`src/rtl/bist_pkg.sv`:
```
// Shared BIST definitions: address ordering modes and the address sequencer state encoding.
package bist_pkg;

  localparam logic [1:0] ADDR_MODE_LINEAR = 2'd0;
  localparam logic [1:0] ADDR_MODE_GRAY   = 2'd1;
  localparam logic [1:0] ADDR_MODE_BITREV = 2'd2;
  localparam logic [1:0] ADDR_MODE_RSVD   = 2'd3;

  typedef enum logic {
    AG_IDLE = 1'b0,
    AG_RUN  = 1'b1
  } ag_state_t;

endpackage

```
`src/rtl/addr_scrambler.sv`:
```
// Purely combinational address mapping: linear, Gray or bit-reversed.
// Non-power-of-2 arrays fall back to linear so the result always stays in range.
module addr_scrambler
  import bist_pkg::*;
#(
  parameter int ADDR_WIDTH = 4,
  parameter bit POW2       = 1'b1
) (
  input  logic [ADDR_WIDTH-1:0] pos,
  input  logic [1:0]            mode,
  output logic [ADDR_WIDTH-1:0] addr
);

  logic [ADDR_WIDTH-1:0] rev;

  always_comb begin
    rev = '0;
    for (int i = 0; i < ADDR_WIDTH; i++) begin
      rev[i] = pos[ADDR_WIDTH-1-i];
    end
    addr = pos;
    if (POW2) begin
      case (mode)
        ADDR_MODE_GRAY:   addr = pos ^ (pos >> 1);
        ADDR_MODE_BITREV: addr = rev;
        default:          addr = pos;
      endcase
    end
  end

endmodule

```
`src/rtl/march_addr_gen.sv`:
```
// March-element address sequencer: walks a latched [lo..hi] window up or down, one step per en,
// and reports last address / completion to the BIST controller.
module march_addr_gen
  import bist_pkg::*;
#(
  parameter int ARRAY_SIZE = 16,
  parameter int ADDR_WIDTH = $clog2(ARRAY_SIZE)
) (
  input  logic                  clk,
  input  logic                  rst_n,
  input  logic                  start,
  input  logic                  abort,
  input  logic                  dir_down,
  input  logic [1:0]            mode,
  input  logic [ADDR_WIDTH-1:0] addr_lo,
  input  logic [ADDR_WIDTH-1:0] addr_hi,
  input  logic                  en,
  output logic [ADDR_WIDTH-1:0] addr_out,
  output logic                  busy,
  output logic                  last,
  output logic                  done
);

  localparam logic [ADDR_WIDTH-1:0] MAX_ADDR = ADDR_WIDTH'(ARRAY_SIZE - 1);
  localparam logic [ADDR_WIDTH-1:0] ONE      = ADDR_WIDTH'(1);
  localparam bit                    POW2     = ((ARRAY_SIZE & (ARRAY_SIZE - 1)) == 0);

  ag_state_t             state, state_nxt;
  logic [ADDR_WIDTH-1:0] pos, pos_nxt, end_pos, end_nxt;
  logic [ADDR_WIDTH-1:0] lo_c, hi_c, win_lo, win_hi, map_nxt;
  logic [1:0]            mode_q, mode_nxt;
  logic                  dir_q, dir_nxt, done_nxt;

  // Compare one bit wider so the clamp stays a real comparison for power-of-2 sizes.
  always_comb begin
    lo_c   = ({1'b0, addr_lo} > {1'b0, MAX_ADDR}) ? MAX_ADDR : addr_lo;
    hi_c   = ({1'b0, addr_hi} > {1'b0, MAX_ADDR}) ? MAX_ADDR : addr_hi;
    win_lo = (lo_c > hi_c) ? hi_c : lo_c;
    win_hi = (lo_c > hi_c) ? lo_c : hi_c;
  end

  assign busy = (state == AG_RUN);
  assign last = busy && (pos == end_pos);

  always_comb begin
    state_nxt = state;
    pos_nxt   = pos;
    end_nxt   = end_pos;
    dir_nxt   = dir_q;
    mode_nxt  = mode_q;
    done_nxt  = 1'b0;
    case (state)
      AG_IDLE: begin
        if (start && !done) begin
          state_nxt = AG_RUN;
          pos_nxt   = dir_down ? win_hi : win_lo;
          end_nxt   = dir_down ? win_lo : win_hi;
          dir_nxt   = dir_down;
          mode_nxt  = mode;
        end
      end
      AG_RUN: begin
        if (abort) begin
          state_nxt = AG_IDLE;
        end else if (en) begin
          if (pos == end_pos) begin
            state_nxt = AG_IDLE;
            done_nxt  = 1'b1;
          end else begin
            pos_nxt = dir_q ? (pos - ONE) : (pos + ONE);
          end
        end
      end
      default: state_nxt = AG_IDLE;
    endcase
  end

  // Mapping the next position keeps addr_out registered yet aligned with pos.
  addr_scrambler #(
    .ADDR_WIDTH(ADDR_WIDTH),
    .POW2      (POW2)
  ) u_scrambler (
    .pos (pos_nxt),
    .mode(mode_nxt),
    .addr(map_nxt)
  );

  always_ff @(posedge clk or negedge rst_n) begin
    if (!rst_n) begin
      state    <= AG_IDLE;
      pos      <= '0;
      end_pos  <= '0;
      dir_q    <= 1'b0;
      mode_q   <= ADDR_MODE_LINEAR;
      addr_out <= '0;
      done     <= 1'b0;
    end else begin
      state    <= state_nxt;
      pos      <= pos_nxt;
      end_pos  <= end_nxt;
      dir_q    <= dir_nxt;
      mode_q   <= mode_nxt;
      addr_out <= map_nxt;
      done     <= done_nxt;
    end
  end

endmodule

```
`config.mk`:
```
export PLATFORM = asap7
export DESIGN_NAME = march_addr_gen
export DESIGN_NICKNAME = d
export VERILOG_FILES = /design/src/rtl/bist_pkg.sv /design/src/rtl/addr_scrambler.sv /design/src/rtl/march_addr_gen.sv
export SDC_FILE = /design/constraint.sdc
export NUM_CORES = 1
export LEC_CHECK = 0
export BUFFER_PORTS_ARGS = -buffer_cell BUFx2_ASAP7_75t_R
export CORE_MARGIN = 1
export CORE_UTILIZATION = 25
export CORNER = TC
export DETAILED_ROUTE_END_ITERATION = 10
export MAX_ROUTING_LAYER = M5
export PLACE_DENSITY = 0.46
export SLEW_MARGIN = 10
export SYNTH_ARGS = -nofsm -noshare
export SYNTH_HDL_FRONTEND = slang
export SYNTH_HIERARCHICAL = 1
export SYNTH_MINIMUM_KEEP_SIZE = 0
export SYNTH_SLANG_ARGS = --single-unit
export TNS_END_PERCENT = 1
```
`constraint.sdc`:
```
# times in ps, capacitances in fF
create_clock -name clk -period 500 [get_ports clk]
set_input_delay 25 -clock clk [delete_from_list [all_inputs] [get_ports clk]]
set_output_delay 25 -clock clk [all_outputs]
set_load 0.5 [all_outputs]
```
==> results of run 1 <==
## what timing repair did
item | CTS | global route
setup endpoints to repair | 0 | 0
hold buffers | 6 | 0
hold endpoints to repair | 18 | 0
## routing by layer
layer | part of all wire | vias to the layer above
M4 | 0.053 | 11
M6 | 0 | 0
M7 | 0 | -
M5 | 0.031 | 0
M1 | - | 542
M3 | 0.48 | 42
M2 | 0.43 | 718
## power by group
group	internal [mW]	total [mW]	switching, mW
Clock	0.0146	0.0281	0.0135
Combinational	0.0726	0.127	0.0544
Sequential	0.0631	0.0793	0.0162
## critical path, cell delays in order, from the launching register on
cell	delay (ps)
DFFASRHQNx1_ASAP7_75t_R	89
XNOR2x2_ASAP7_75t_R	44
AND4x1_ASAP7_75t_R	23
OR3x2_ASAP7_75t_R	44
OR2x2_ASAP7_75t_R	27
XNOR2x2_ASAP7_75t_R	28
AOI211x1_ASAP7_75t_R	40
NAND3x1_ASAP7_75t_R	31
AO21x1_ASAP7_75t_R	22
OA211x2_ASAP7_75t_R	26
## cell usage after synthesis (all sizes together) (2+ instances only)
cell	instances	area [um^2]
XNOR2	9	1.47
XOR2	2	0.321
INV	22	1.05
AO21	14	1.24
OR3	8	0.714
AOI21	3	0.350
NAND2	12	1.05
AND2	8	0.700
OA211	7	0.816
NAND3	2	0.321
AND4	2	0.204
OR2	5	0.437
OA21	7	0.714
AND3	8	0.700
AOI211	2	0.350
DFFASRHQN	17	6.44
BUF	5	0.714
MAJ	2	0.262
## kinds of logic (layout without fill, tap and decap cells)
logic type | after synthesis | count (layout) | share of synthesized area
AND/OR/NAND/NOR | 48 | 48 | 0.237
XOR/XNOR | 11 | 11 | 0.0948
flip-flops | 17 | 17 | 0.341
buffers and inverters | 27 | 54 | 0.0933
other | 1 | 17 | 0.00231
adder cells (fa/ha/maj) | 3 | 3 | 0.0247
AO/OA/AOI/OAI | 36 | 36 | 0.207
## layout make-up
class                   instances  area share
multi-input cells              98       0.460
repair buffers                 28      0.0881
well taps                      62      0.0780
tie cells                      17      0.0321
inverters                      22      0.0453
clock buffers                   4      0.0183
flip-flops and latches         17       0.278
## worst paths after layout
kind	cells past startpoint	startpoint	end	slack [ps]
min in group asynchronous	4	rst_n	pos[1]$_DFF_PN0_	12
max in group asynchronous	5	rst_n	end_pos[0]$_DFFE_PN0P_	428
min	3	abort	busy$_DFF_PN0_	5
max reg2reg	9	pos[1]$_DFF_PN0_	addr_out[1]$_DFF_PN0_	109
min reg2reg	2	mode_q[1]$_DFF_PN0_	mode_q[1]$_DFF_PN0_	73
max	9	pos[1]$_DFF_PN0_	addr_out[1]$_DFF_PN0_	109
## registers in the layout, summed over array words and instances, names as in the netlist
name	flops
addr_out	4
busy	1
dir_q	1
done	1
end_pos	4
mode_q	2
pos	4
==> metrics.txt, run 1 <==
# TYPE chip_impl_metric gauge
chip_impl_metric{name="area_growth",unit="%"} 22.5
chip_impl_metric{name="finalPower",unit="mW"} 0.234
chip_impl_metric{name="final_core_util",unit=""} 0.320
chip_impl_info{name="clk_root_buffer_cell",value="BUFx2_ASAP7_75t_R"} 1
chip_impl_metric{name="grt_pass1_vias",unit=""} 1274
chip_impl_metric{name="vias_per_cell",unit=""} 5.29
chip_impl_metric{name="global_route.usage.m2",unit=""} 0.0935
chip_impl_metric{name="wl_m3",unit="um"} 171
chip_impl_metric{name="global_route_wire_length_before_repair",unit="um"} 598
chip_impl_metric{name="multiInputGateArea",unit="um^2"} 10.7
chip_impl_metric{name="dp_cells",unit=""} 238
chip_impl_metric{name="asyncSetResetFlopFracSynth",unit=""} 1.00
chip_impl_metric{name="irDropWorstVdd",unit="mV"} 1.45
chip_impl_metric{name="drive_above_1_share",unit=""} 0.409
chip_impl_metric{name="pre_cts_slack",unit="ps"} 114
chip_impl_metric{name="pwr_density_cell",unit="nW/um^2"} 10100
chip_impl_metric{name="cts_htree_levels",unit=""} 1
chip_impl_info{name="category_of_the_most_critical_setup_path",value="reg2reg"} 1
chip_impl_metric{name="fp.dieArea",unit="um^2"} 114
chip_impl_info{name="grt-busiest-layer",value="M2"} 1
chip_impl_metric{name="antenna_left",unit=""} 0
chip_impl_metric{name="hold_violations",unit=""} 0
chip_impl_metric{name="globalRoutem4Util",unit=""} 0.00865
chip_impl_metric{name="hpwl_detailed",unit="um"} 282
chip_impl_metric{name="globalRoute.totalOverflow",unit=""} 0
chip_impl_metric{name="worst_ep_required_time",unit="ps"} 530
chip_impl_metric{name="timing.fmax",unit="MHz"} 2560
chip_impl_metric{name="syn_avg_cell_area",unit="um^2"} 0.132
chip_impl_metric{name="slew_violations",unit=""} 0
chip_impl_metric{name="grt_use_total",unit=""} 0.0543
chip_impl_metric{name="worst-slew-pin-transition",unit="ps"} 88.4
chip_impl_metric{name="detailedRoute.firstPassIterationCount",unit=""} 3
chip_impl_metric{name="postSynthCellCount",unit=""} 143
chip_impl_metric{name="horizontal_die_dimension",unit="um"} 10.7
chip_impl_metric{name="grt_max_degree",unit=""} 16
chip_impl_info{name="critPathLaunchType",value="flop"} 1
chip_impl_info{name="worstSetupEndpointType",value="flop"} 1
chip_impl_metric{name="post_cts_repair_setup_buffers",unit=""} 0
chip_impl_metric{name="worstPathMaxFanout",unit=""} 6
chip_impl_metric{name="synth_area",unit="um^2"} 18.9
chip_impl_metric{name="drt_iter0_drc",unit=""} 8
chip_impl_info{name="hold_path.class",value="in2reg"} 1
chip_impl_metric{name="boundaryPins",unit=""} 23
chip_impl_metric{name="cp_data_arrival_time",unit="ps"} 421
chip_impl_metric{name="std_cell_rows",unit=""} 31
chip_impl_metric{name="worstSkewPairLatency",unit="ps"} 46
chip_impl_metric{name="seqCellArea",unit="um^2"} 6.44
chip_impl_metric{name="post_cts_resized",unit=""} 0
chip_impl_metric{name="final-setup-viol-count",unit=""} 0
chip_impl_metric{name="timing.final.crit_share",unit=""} 0.782
chip_impl_metric{name="count_of_port_buffers_added_during_placement",unit=""} 22
chip_impl_metric{name="clock_skew",unit="ps"} 4.42
chip_impl_metric{name="postPlaceCellArea",unit="um^2"} 22.3
chip_impl_metric{name="slew_headroom",unit=""} 0.724
chip_impl_metric{name="ys_types",unit=""} 35
chip_impl_info{name="tritoncts",value="built"} 1
chip_impl_metric{name="synth.yosys.seq_area_share",unit=""} 0.341
chip_impl_metric{name="final_cells",unit=""} 248
chip_impl_metric{name="cts_buffers",unit=""} 3
chip_impl_metric{name="final.hold.worst_slack",unit="ps"} 4.80
chip_impl_metric{name="dr_wl_m4",unit="um"} 19
chip_impl_metric{name="finalWeightedCongestion",unit=""} 0.530
chip_impl_info{name="dominantRegCellSynth",value="DFFASRHQNx1_ASAP7_75t_R"} 1
chip_impl_metric{name="cap_violations",unit=""} 0
chip_impl_metric{name="worst_setup_hold_path_clk_slew",unit="ps"} 31
chip_impl_metric{name="die_h",unit="um"} 10.7
chip_impl_metric{name="antenna-diode-count",unit=""} 0
chip_impl_metric{name="timing.setup.tns",unit="ps"} 0
chip_impl_metric{name="via_count",unit=""} 1313
chip_impl_metric{name="leakage",unit="nW"} 14.8
chip_impl_metric{name="grtUsagem3",unit=""} 0.0837
chip_impl_info{name="final_cell_mix",value="BUFx2_ASAP7_75t_R, INVx1_ASAP7_75t_R, DFFASRHQNx1_ASAP7_75t_R, TIEHIx1_ASAP7_75t_R, AO21x1_ASAP7_75t_R"} 1
chip_impl_info{name="result_of_the_run",value="finished, final reports clean"} 1
chip_impl_metric{name="clock_net_sink_count",unit=""} 17
chip_impl_metric{name="final_critical_delay_including_setup_and_external_delays",unit="ps"} 391
chip_impl_metric{name="warnings_synthesis",unit=""} 33
chip_impl_metric{name="drt-wirelength-per-cell",unit="um"} 1.44
chip_impl_metric{name="setup_ws",unit="ps"} 109
chip_impl_metric{name="synth-seq-cells",unit=""} 17
chip_impl_metric{name="cts-root-to-sink-buffers",unit=""} 2
chip_impl_metric{name="fin_nets",unit=""} 204
chip_impl_metric{name="start_util",unit=""} 0.261
chip_impl_info{name="rsz0062_at_grt",value="no"} 1
chip_impl_metric{name="coreArea",unit="um^2"} 72.3
chip_impl_metric{name="m2_length",unit="um"} 155
chip_impl_metric{name="final_design_area_no_fill",unit="um^2"} 23.2
chip_impl_metric{name="fillCellCount",unit=""} 361
chip_impl_info{name="layout.cells.most_common",value="BUFx2_ASAP7_75t_R"} 1
chip_impl_metric{name="routed_wl",unit="um"} 358
chip_impl_metric{name="drc",unit=""} 0
Note: power is estimated with default switching activity, not from simulation.
==> run 2: changes to the inputs <==
==> constraint.sdc (replaced) <==
# times in ps, capacitances in fF
create_clock -name clk -period 367 [get_ports clk]
set_input_delay 18.35 -clock clk [delete_from_list [all_inputs] [get_ports clk]]
set_output_delay 18.35 -clock clk [all_outputs]
set_load 0.5 [all_outputs]
==> run 2 against run 1 <==
Via count grew 2.7%; utilization up 1.3 points; maximum frequency grew 9.0%; count of clock-buffer cells in the layout unchanged; critical path depth is the same; setup slack got worse by 100 ps; critical endpoint is now addr_out[2]$_DFF_PN0_; largest cell class unchanged.
==> metrics.txt, run 2 (same netlist as run 1, synthesis figures left out) <==
# TYPE chip_impl_metric gauge
chip_impl_metric{name="reg2regPathDepth",unit=""} 9
chip_impl_info{name="layout.cells.most_common",value="BUFx2_ASAP7_75t_R"} 1
chip_impl_metric{name="die_h",unit="um"} 10.7
chip_impl_metric{name="finalPower",unit="mW"} 0.341
chip_impl_metric{name="drt_iter0_drc",unit=""} 21
chip_impl_metric{name="cp_data_arrival_time",unit="ps"} 389
chip_impl_info{name="worstReg2RegEnd",value="addr_out[2]$_DFF_PN0_"} 1
chip_impl_metric{name="slew_violations",unit=""} 0
chip_impl_metric{name="fin_nets",unit=""} 215
chip_impl_metric{name="worst_setup_hold_path_clk_slew",unit="ps"} 32
chip_impl_info{name="biggestRegsByFlops",value="addr_out: 4 flops, end_pos: 4 flops, pos: 4 flops"} 1
chip_impl_metric{name="antenna-diode-count",unit=""} 0
chip_impl_metric{name="final_critical_delay_including_setup_and_external_delays",unit="ps"} 359
chip_impl_metric{name="fp.dieArea",unit="um^2"} 114
chip_impl_metric{name="clock_net_sink_count",unit=""} 17
chip_impl_metric{name="cap_violations",unit=""} 0
chip_impl_metric{name="hold_violations",unit=""} 0
chip_impl_metric{name="cts_buffers",unit=""} 3
chip_impl_metric{name="drc",unit=""} 0
chip_impl_metric{name="global_route_wire_length_before_repair",unit="um"} 616
chip_impl_metric{name="worst-slew-pin-transition",unit="ps"} 86.5
chip_impl_info{name="worst_r2r_startpoint",value="end_pos[3]$_DFFE_PN0P_"} 1
chip_impl_metric{name="irDropWorstVdd",unit="mV"} 2.33
chip_impl_info{name="critPathLaunchType",value="flop"} 1
chip_impl_metric{name="clock_skew",unit="ps"} 3.95
chip_impl_metric{name="area_growth",unit="%"} 27.6
chip_impl_metric{name="setup_ws",unit="ps"} 8.45
chip_impl_metric{name="antenna_left",unit=""} 0
chip_impl_metric{name="coreArea",unit="um^2"} 72.3
chip_impl_metric{name="start_util",unit=""} 0.261
chip_impl_info{name="final_cell_mix",value="BUFx2_ASAP7_75t_R, INVx1_ASAP7_75t_R, DFFASRHQNx1_ASAP7_75t_R, TIEHIx1_ASAP7_75t_R, AO21x1_ASAP7_75t_R"} 1
chip_impl_metric{name="hpwl_detailed",unit="um"} 297
chip_impl_metric{name="final-setup-viol-count",unit=""} 0
chip_impl_info{name="clk_root_buffer_cell",value="BUFx2_ASAP7_75t_R"} 1
chip_impl_metric{name="finalWeightedCongestion",unit=""} 0.566
chip_impl_metric{name="grt_max_degree",unit=""} 18
chip_impl_metric{name="worst_ep_required_time",unit="ps"} 398
chip_impl_metric{name="slew_headroom",unit=""} 0.730
chip_impl_metric{name="drive_above_1_share",unit=""} 0.442
chip_impl_metric{name="worstSkewPairLatency",unit="ps"} 46
chip_impl_info{name="result_of_the_run",value="finished, final reports clean"} 1
chip_impl_metric{name="cts-root-to-sink-buffers",unit=""} 2
chip_impl_info{name="worstSetupEndpointType",value="flop"} 1
chip_impl_metric{name="globalRoute.totalOverflow",unit=""} 0
chip_impl_metric{name="timing.fmax",unit="MHz"} 2790
chip_impl_metric{name="horizontal_die_dimension",unit="um"} 10.7
chip_impl_metric{name="timing.setup.tns",unit="ps"} 0
chip_impl_metric{name="final.hold.worst_slack",unit="ps"} 5.79
chip_impl_metric{name="vias_per_cell",unit=""} 5.21
chip_impl_metric{name="grt_pass1_vias",unit=""} 1371
chip_impl_metric{name="via_count",unit=""} 1349
chip_impl_info{name="hold_path.class",value="in2async"} 1
chip_impl_metric{name="final_core_util",unit=""} 0.334
chip_impl_info{name="category_of_the_most_critical_setup_path",value="reg2reg"} 1
chip_impl_metric{name="fillCellCount",unit=""} 373
chip_impl_metric{name="count_of_port_buffers_added_during_placement",unit=""} 22
chip_impl_metric{name="reg2reg_slack",unit="ps"} 8
chip_impl_metric{name="detailedRoute.firstPassIterationCount",unit=""} 3
chip_impl_metric{name="routed_wl",unit="um"} 358
chip_impl_metric{name="dr_wl_m4",unit="um"} 16
chip_impl_metric{name="m2_length",unit="um"} 153
chip_impl_metric{name="post_cts_resized",unit=""} 0
chip_impl_metric{name="pre_cts_slack",unit="ps"} 13.2
chip_impl_metric{name="std_cell_rows",unit=""} 31
chip_impl_metric{name="wl_m3",unit="um"} 175
chip_impl_metric{name="worstPathMaxFanout",unit=""} 5
chip_impl_metric{name="pwr_density_cell",unit="nW/um^2"} 14100
chip_impl_metric{name="drt-wirelength-per-cell",unit="um"} 1.38
chip_impl_metric{name="grt_use_total",unit=""} 0.0553
chip_impl_metric{name="timing.final.crit_share",unit=""} 0.977
chip_impl_metric{name="cts_htree_levels",unit=""} 1
chip_impl_info{name="tritoncts",value="built"} 1
chip_impl_metric{name="boundaryPins",unit=""} 23
chip_impl_metric{name="leakage",unit="nW"} 16.0
run 2: changes by cell type in the layout (fill, tap and decap cells not counted), sizes merged:
cell / before / now
BUF: 32 / 43
run 2: power by group:
group / internal [mW] / switching, mW
Combinational: 0.115 / 0.0871
Clock: 0.0198 / 0.0181
Sequential: 0.0859 / 0.0151
Total: 0.221 / 0.120
run 2: worst max path at each step:
| stage | start | endpoint | slack, ps | cells past startpoint |
|---|---|---|---|---|
| detailed placement | end_pos[3]$_DFFE_PN0P_ | addr_out[1]$_DFF_PN0_ | 13 | 9 |
| CTS | end_pos[3]$_DFFE_PN0P_ | addr_out[1]$_DFF_PN0_ | 9 | 9 |
| finish | end_pos[3]$_DFFE_PN0P_ | addr_out[2]$_DFF_PN0_ | 8 | 9 |
| global route | end_pos[3]$_DFFE_PN0P_ | addr_out[2]$_DFF_PN0_ | -0.1 | 9 |
| global placement | pos[1]$_DFF_PN0_ | addr_out[1]$_DFF_PN0_ | 14 | 9 |
| floorplan | pos[1]$_DFF_PN0_ | addr_out[2]$_DFF_PN0_ | -3 | 9 |
run 2: layout make-up:
| class | count | area (um^2) | share of cell area |
|---|---|---|---|
| Multi-Input combinational cell | 98 | 10.7 | 0.442 |
| Sequential cell | 17 | 6.44 | 0.267 |
| Timing Repair Buffer | 39 | 3.00 | 0.124 |
| Tap cell | 62 | 1.81 | 0.0749 |
| Inverter | 22 | 1.05 | 0.0435 |
| Tie cell | 17 | 0.744 | 0.0308 |
| Clock buffer | 4 | 0.423 | 0.0175 |
run 2: repair_timing:
item	4_1_cts	5_1_grt
hold endpoints to repair	20	0
setup endpoints to repair	0	1
hold buffers	6	0
setup buffers	0	1
run 2: per-layer routing:
| metal | vias to the layer above | part of all wire | GRT usage |
|---|---|---|---|
| M6 | 0 | 0 | - |
| M1 | 564 | - | - |
| M7 | - | 0 | - |
| M5 | 0 | 0.036 | 0.0184 |
| M2 | 730 | 0.43 | 0.0958 |
| M4 | 11 | 0.045 | 0.00649 |
| M3 | 44 | 0.49 | 0.0854 |
run 2: critical path, stage by stage (launching register included):
cell,delay [ps]
DFFASRHQNx1_ASAP7_75t_R,68
XNOR2x2_ASAP7_75t_R,40
AND4x1_ASAP7_75t_R,20
OR3x2_ASAP7_75t_R,41
OR2x2_ASAP7_75t_R,27
XNOR2x2_ASAP7_75t_R,28
AOI211x1_ASAP7_75t_R,37
BUFx3_ASAP7_75t_R,34
XNOR2x2_ASAP7_75t_R,29
AO21x2_ASAP7_75t_R,20
run 2: per-stage QoR:
step | cells | instance area, um^2
floorplan | 159 | 19.6
global placement | 248 | 23.2
detailed placement | 248 | 23.2
CTS | 258 | 24.0
global route | 259 | 24.1
finish | 259 | 24.1
==> run 3: changes to the inputs <==
--- a/config.mk
+++ b/config.mk
@@ -5,13 +5,14 @@
 export SDC_FILE = /design/constraint.sdc
 export NUM_CORES = 1
 export LEC_CHECK = 0
+export ABC_AREA = 1
 export BUFFER_PORTS_ARGS = -buffer_cell BUFx2_ASAP7_75t_R
 export CORE_MARGIN = 1
-export CORE_UTILIZATION = 25
+export CORE_UTILIZATION = 40
 export CORNER = TC
 export DETAILED_ROUTE_END_ITERATION = 10
 export MAX_ROUTING_LAYER = M5
-export PLACE_DENSITY = 0.46
+export PLACE_DENSITY = 0.63
 export SLEW_MARGIN = 10
 export SYNTH_ARGS = -nofsm -noshare
 export SYNTH_HDL_FRONTEND = slang
==> run 3 against run 2 <==
Synthesized cell count rose by 18%; combinational power rose by 10%; die area fell by 25%; wire length fell by 2.0%; critical path type unchanged; clock power fell by 25%; cell count rose by 3.9%; synthesized area rose by 12%.
==> metrics.txt, run 3 <==
# TYPE chip_impl_metric gauge
chip_impl_metric{name="final_critical_delay_including_setup_and_external_delays",unit="ps"} 330
chip_impl_metric{name="final-setup-viol-count",unit=""} 0
chip_impl_metric{name="finalWeightedCongestion",unit=""} 0.590
chip_impl_info{name="clk_root_buffer_cell",value="BUFx2_ASAP7_75t_R"} 1
chip_impl_metric{name="cts-root-to-sink-buffers",unit=""} 2
chip_impl_metric{name="pre_cts_slack",unit="ps"} 35.4
chip_impl_metric{name="grt_max_degree",unit=""} 18
chip_impl_metric{name="drt-wirelength-per-cell",unit="um"} 1.30
chip_impl_metric{name="drc",unit=""} 0
chip_impl_metric{name="count_of_port_buffers_added_during_placement",unit=""} 22
chip_impl_info{name="synthMostInstantiatedCell",value="NAND2x1_ASAP7_75t_R"} 1
chip_impl_metric{name="cts_htree_levels",unit=""} 1
chip_impl_metric{name="worst_ep_required_time",unit="ps"} 394
chip_impl_metric{name="grt_use_total",unit=""} 0.0705
chip_impl_info{name="worstSetupEndpointType",value="flop"} 1
chip_impl_metric{name="cts_buffers",unit=""} 3
chip_impl_metric{name="p_switching",unit="mW"} 0.149
chip_impl_metric{name="grt_pass1_vias",unit=""} 1353
chip_impl_metric{name="synth-seq-cells",unit=""} 17
chip_impl_metric{name="p_int",unit="mW"} 0.205
chip_impl_metric{name="globalRoute.totalOverflow",unit=""} 0
chip_impl_metric{name="postSynthCellCount",unit=""} 169
chip_impl_metric{name="post_synth_and_or_nand_nor_area_fraction",unit=""} 0.337
chip_impl_metric{name="power_frac_clock",unit=""} 0.080
chip_impl_metric{name="cp_data_arrival_time",unit="ps"} 357
chip_impl_info{name="critPathLaunchType",value="flop"} 1
chip_impl_metric{name="synth.yosys.seq_area_share",unit=""} 0.305
chip_impl_info{name="category_of_the_most_critical_setup_path",value="reg2reg"} 1
chip_impl_info{name="dominantRegCellSynth",value="DFFASRHQNx1_ASAP7_75t_R"} 1
chip_impl_metric{name="worst_setup_hold_path_clk_slew",unit="ps"} 30
chip_impl_metric{name="warnings_synthesis",unit=""} 33
chip_impl_metric{name="start_util",unit=""} 0.416
chip_impl_metric{name="m2_length",unit="um"} 153
chip_impl_metric{name="area_growth",unit="%"} 21.6
chip_impl_metric{name="slew_headroom",unit=""} 0.728
chip_impl_metric{name="ys_types",unit=""} 33
chip_impl_metric{name="setup_ws",unit="ps"} 37.5
chip_impl_metric{name="worstSkewPairLatency",unit="ps"} 45
chip_impl_metric{name="timing.fmax",unit="MHz"} 3030
chip_impl_metric{name="horizontal_die_dimension",unit="um"} 9.26
chip_impl_metric{name="std_cell_rows",unit=""} 26
chip_impl_metric{name="yosys.area_share.adder",unit=""} 0.0221
chip_impl_metric{name="syn_avg_cell_area",unit="um^2"} 0.125
chip_impl_metric{name="switching_share",unit=""} 0.421
chip_impl_metric{name="clock_net_sink_count",unit=""} 17
chip_impl_metric{name="timing.final.crit_share",unit=""} 0.898
chip_impl_metric{name="final.hold.worst_slack",unit="ps"} 6.06
chip_impl_info{name="layout.cells.most_common",value="BUFx2_ASAP7_75t_R"} 1
chip_impl_metric{name="vias_per_cell",unit=""} 5.53
chip_impl_metric{name="asyncSetResetFlopFracSynth",unit=""} 1.00
chip_impl_metric{name="die_h",unit="um"} 9.26
chip_impl_metric{name="boundaryPins",unit=""} 23
chip_impl_metric{name="hold_violations",unit=""} 0
chip_impl_metric{name="detailedRoute.firstPassIterationCount",unit=""} 2
chip_impl_metric{name="power_frac_comb",unit=""} 0.630
chip_impl_info{name="synthTopCellsByCount",value="NAND2x1_ASAP7_75t_R, INVx1_ASAP7_75t_R, NOR2x1_ASAP7_75t_R, DFFASRHQNx1_ASAP7_75t_R, AOI21x1_ASAP7_75t_R"} 1
chip_impl_info{name="rsz0062_at_grt",value="no"} 1
chip_impl_metric{name="routed_wl",unit="um"} 351
chip_impl_metric{name="cap_violations",unit=""} 0
chip_impl_metric{name="cts_hold_repair.buffers",unit=""} 4
chip_impl_metric{name="dr_wl_m4",unit="um"} 24
chip_impl_info{name="result_of_the_run",value="finished, final reports clean"} 1
chip_impl_metric{name="xor_and_xnor_area_share_after_synthesis",unit=""} 0.0767
chip_impl_metric{name="synth_area",unit="um^2"} 21.1
chip_impl_metric{name="leakage",unit="nW"} 15.8
chip_impl_metric{name="drive_above_1_share",unit=""} 0.313
chip_impl_info{name="biggestRegsByFlops",value="addr_out: 4 flops, end_pos: 4 flops, pos: 4 flops"} 1
chip_impl_metric{name="power_frac_seq",unit=""} 0.291
chip_impl_metric{name="pwr_density_cell",unit="nW/um^2"} 13800
chip_impl_metric{name="worstPathMaxFanout",unit=""} 6
chip_impl_metric{name="antenna-diode-count",unit=""} 0
chip_impl_metric{name="drt_iter0_drc",unit=""} 13
chip_impl_info{name="final_cell_mix",value="BUFx2_ASAP7_75t_R, NAND2x1_ASAP7_75t_R, INVx1_ASAP7_75t_R"} 1
chip_impl_info{name="netlist.top_cell.by_area",value="DFFASRHQNx1_ASAP7_75t_R"} 1
chip_impl_metric{name="synth_largest_type_area_fraction",unit=""} 0.305
chip_impl_info{name="hold_path.class",value="in2async"} 1
chip_impl_metric{name="hpwl_detailed",unit="um"} 300
chip_impl_info{name="post_synth_main_area_contributors",value="DFFASRHQNx1_ASAP7_75t_R, NAND2x1_ASAP7_75t_R, NOR2x1_ASAP7_75t_R, AOI21x1_ASAP7_75t_R, INVx1_ASAP7_75t_R"} 1
chip_impl_metric{name="compound_cell_area_share_of_the_yosys_netlist",unit=""} 0.178
chip_impl_metric{name="irDropWorstVdd",unit="mV"} 2.83
chip_impl_metric{name="global_route_wire_length_before_repair",unit="um"} 613
chip_impl_metric{name="via_count",unit=""} 1487
chip_impl_metric{name="fp.dieArea",unit="um^2"} 85.8
chip_impl_metric{name="post_cts_repair_setup_buffers",unit=""} 0
chip_impl_metric{name="slew_violations",unit=""} 0
chip_impl_metric{name="coreArea",unit="um^2"} 50.8
chip_impl_metric{name="clock_skew",unit="ps"} 3.35
chip_impl_metric{name="fin_nets",unit=""} 235
chip_impl_metric{name="antenna_left",unit=""} 0
chip_impl_metric{name="worst-slew-pin-transition",unit="ps"} 86.9
chip_impl_metric{name="post_cts_resized",unit=""} 0
chip_impl_info{name="tritoncts",value="built"} 1
chip_impl_metric{name="wl_m3",unit="um"} 160
chip_impl_info{name="main_combinational_cell_family_by_area_after_synthesis",value="simple AND/OR/NAND/NOR gates"} 1
chip_impl_metric{name="timing.setup.tns",unit="ps"} 0
## run 3: cell count changes after synthesis, moves of 5 or more
cell,previous run,this run
NOR2x1_ASAP7_75t_R,1,20
NAND2x1_ASAP7_75t_R,12,27
AOI21x1_ASAP7_75t_R,3,12
OAI21x1_ASAP7_75t_R,0,8
AO21x1_ASAP7_75t_R,13,6
OA21x2_ASAP7_75t_R,7,1
OA211x2_ASAP7_75t_R,7,2
OR2x2_ASAP7_75t_R,5,0
OR3x1_ASAP7_75t_R,7,2
## run 3: worst max-delay path, cell delays in order (launching register included)
cell	delay [ps]
DFFASRHQNx1_ASAP7_75t_R	71
XNOR2x2_ASAP7_75t_R	40
NAND2x1_ASAP7_75t_R	14
NOR2x1_ASAP7_75t_R	21
NOR2x2_ASAP7_75t_R	23
NAND2x1_ASAP7_75t_R	13
XOR2x2_ASAP7_75t_R	34
NOR2x1_ASAP7_75t_R	11
AOI21x1_ASAP7_75t_R	30
XOR2x2_ASAP7_75t_R	30
NAND2x1_ASAP7_75t_R	10
NAND3x1_ASAP7_75t_R	12
## run 3: path summary, 6_finish.rpt
check	to	start	cells past startpoint	slack, ps
min reg2reg	end_pos[3]$_DFFE_PN0P_	end_pos[3]$_DFFE_PN0P_	2	80
min in group clk	done$_DFF_PN0_	abort	4	12
max	addr_out[2]$_DFF_PN0_	pos[3]$_DFF_PN0_	11	37
min	end_pos[0]$_DFFE_PN0P_	rst_n	3	6
max in group asynchronous	mode_q[0]$_DFF_PN0_	rst_n	3	338
max reg2reg	addr_out[2]$_DFF_PN0_	pos[3]$_DFF_PN0_	11	37
## run 3: power by group through the flow
stage	Sequential (mW)	Combinational, mW	Clock [mW]
5_1_grt	0.105	0.236	0.0306
2_1_floorplan	0.109	0.184	0
3_3_place_gp	0.105	0.225	0
6_report	0.103	0.223	0.0283
3_5_place_dp	0.105	0.224	0
4_1_cts	0.103	0.225	0.0291
## run 3: final cells by class
class / count / area, um^2
Fill cell: 291 / 25.1
Multi-Input combinational cell: 120 / 13.0
Sequential cell: 17 / 6.44
Timing Repair Buffer: 32 / 2.42
Tap cell: 52 / 1.52
Inverter: 27 / 1.30
Tie cell: 17 / 0.744
Clock buffer: 4 / 0.292
## run 3: layer usage
| layer | share of wire | up-vias | global-route usage |
|---|---|---|---|
| M7 | 0 | - | - |
| M6 | 0 | 0 | - |
| M5 | 0.034 | 0 | 0.0178 |
| M4 | 0.068 | 17 | 0.0156 |
| M3 | 0.46 | 56 | 0.0990 |
| M2 | 0.44 | 805 | 0.133 |
| M1 | - | 609 | - |
## run 3: logic make-up (layout without fill, tap and decap cells)
logic type / Yosys count / after routing
AOI/OAI and AO/OA: 33 / 33
and+or+nand+nor: 74 / 74
DFF: 17 / 17
xor gates and xnor gates: 10 / 10
adders and majority gates: 3 / 3
buffers and inverters: 31 / 63
other: 1 / 17
## run 3: per-stage QoR
stage	std cells	cell area, um^2	power [mW]	util
final	269	25.7	0.355	0.505
after global routing	269	25.7	0.371	0.505
after CTS	269	25.7	0.358	0.505
after detailed placement	261	25.1	0.329	0.494
after global placement	261	25.1	0.329	0.494
after floorplan	185	21.8	0.292	-
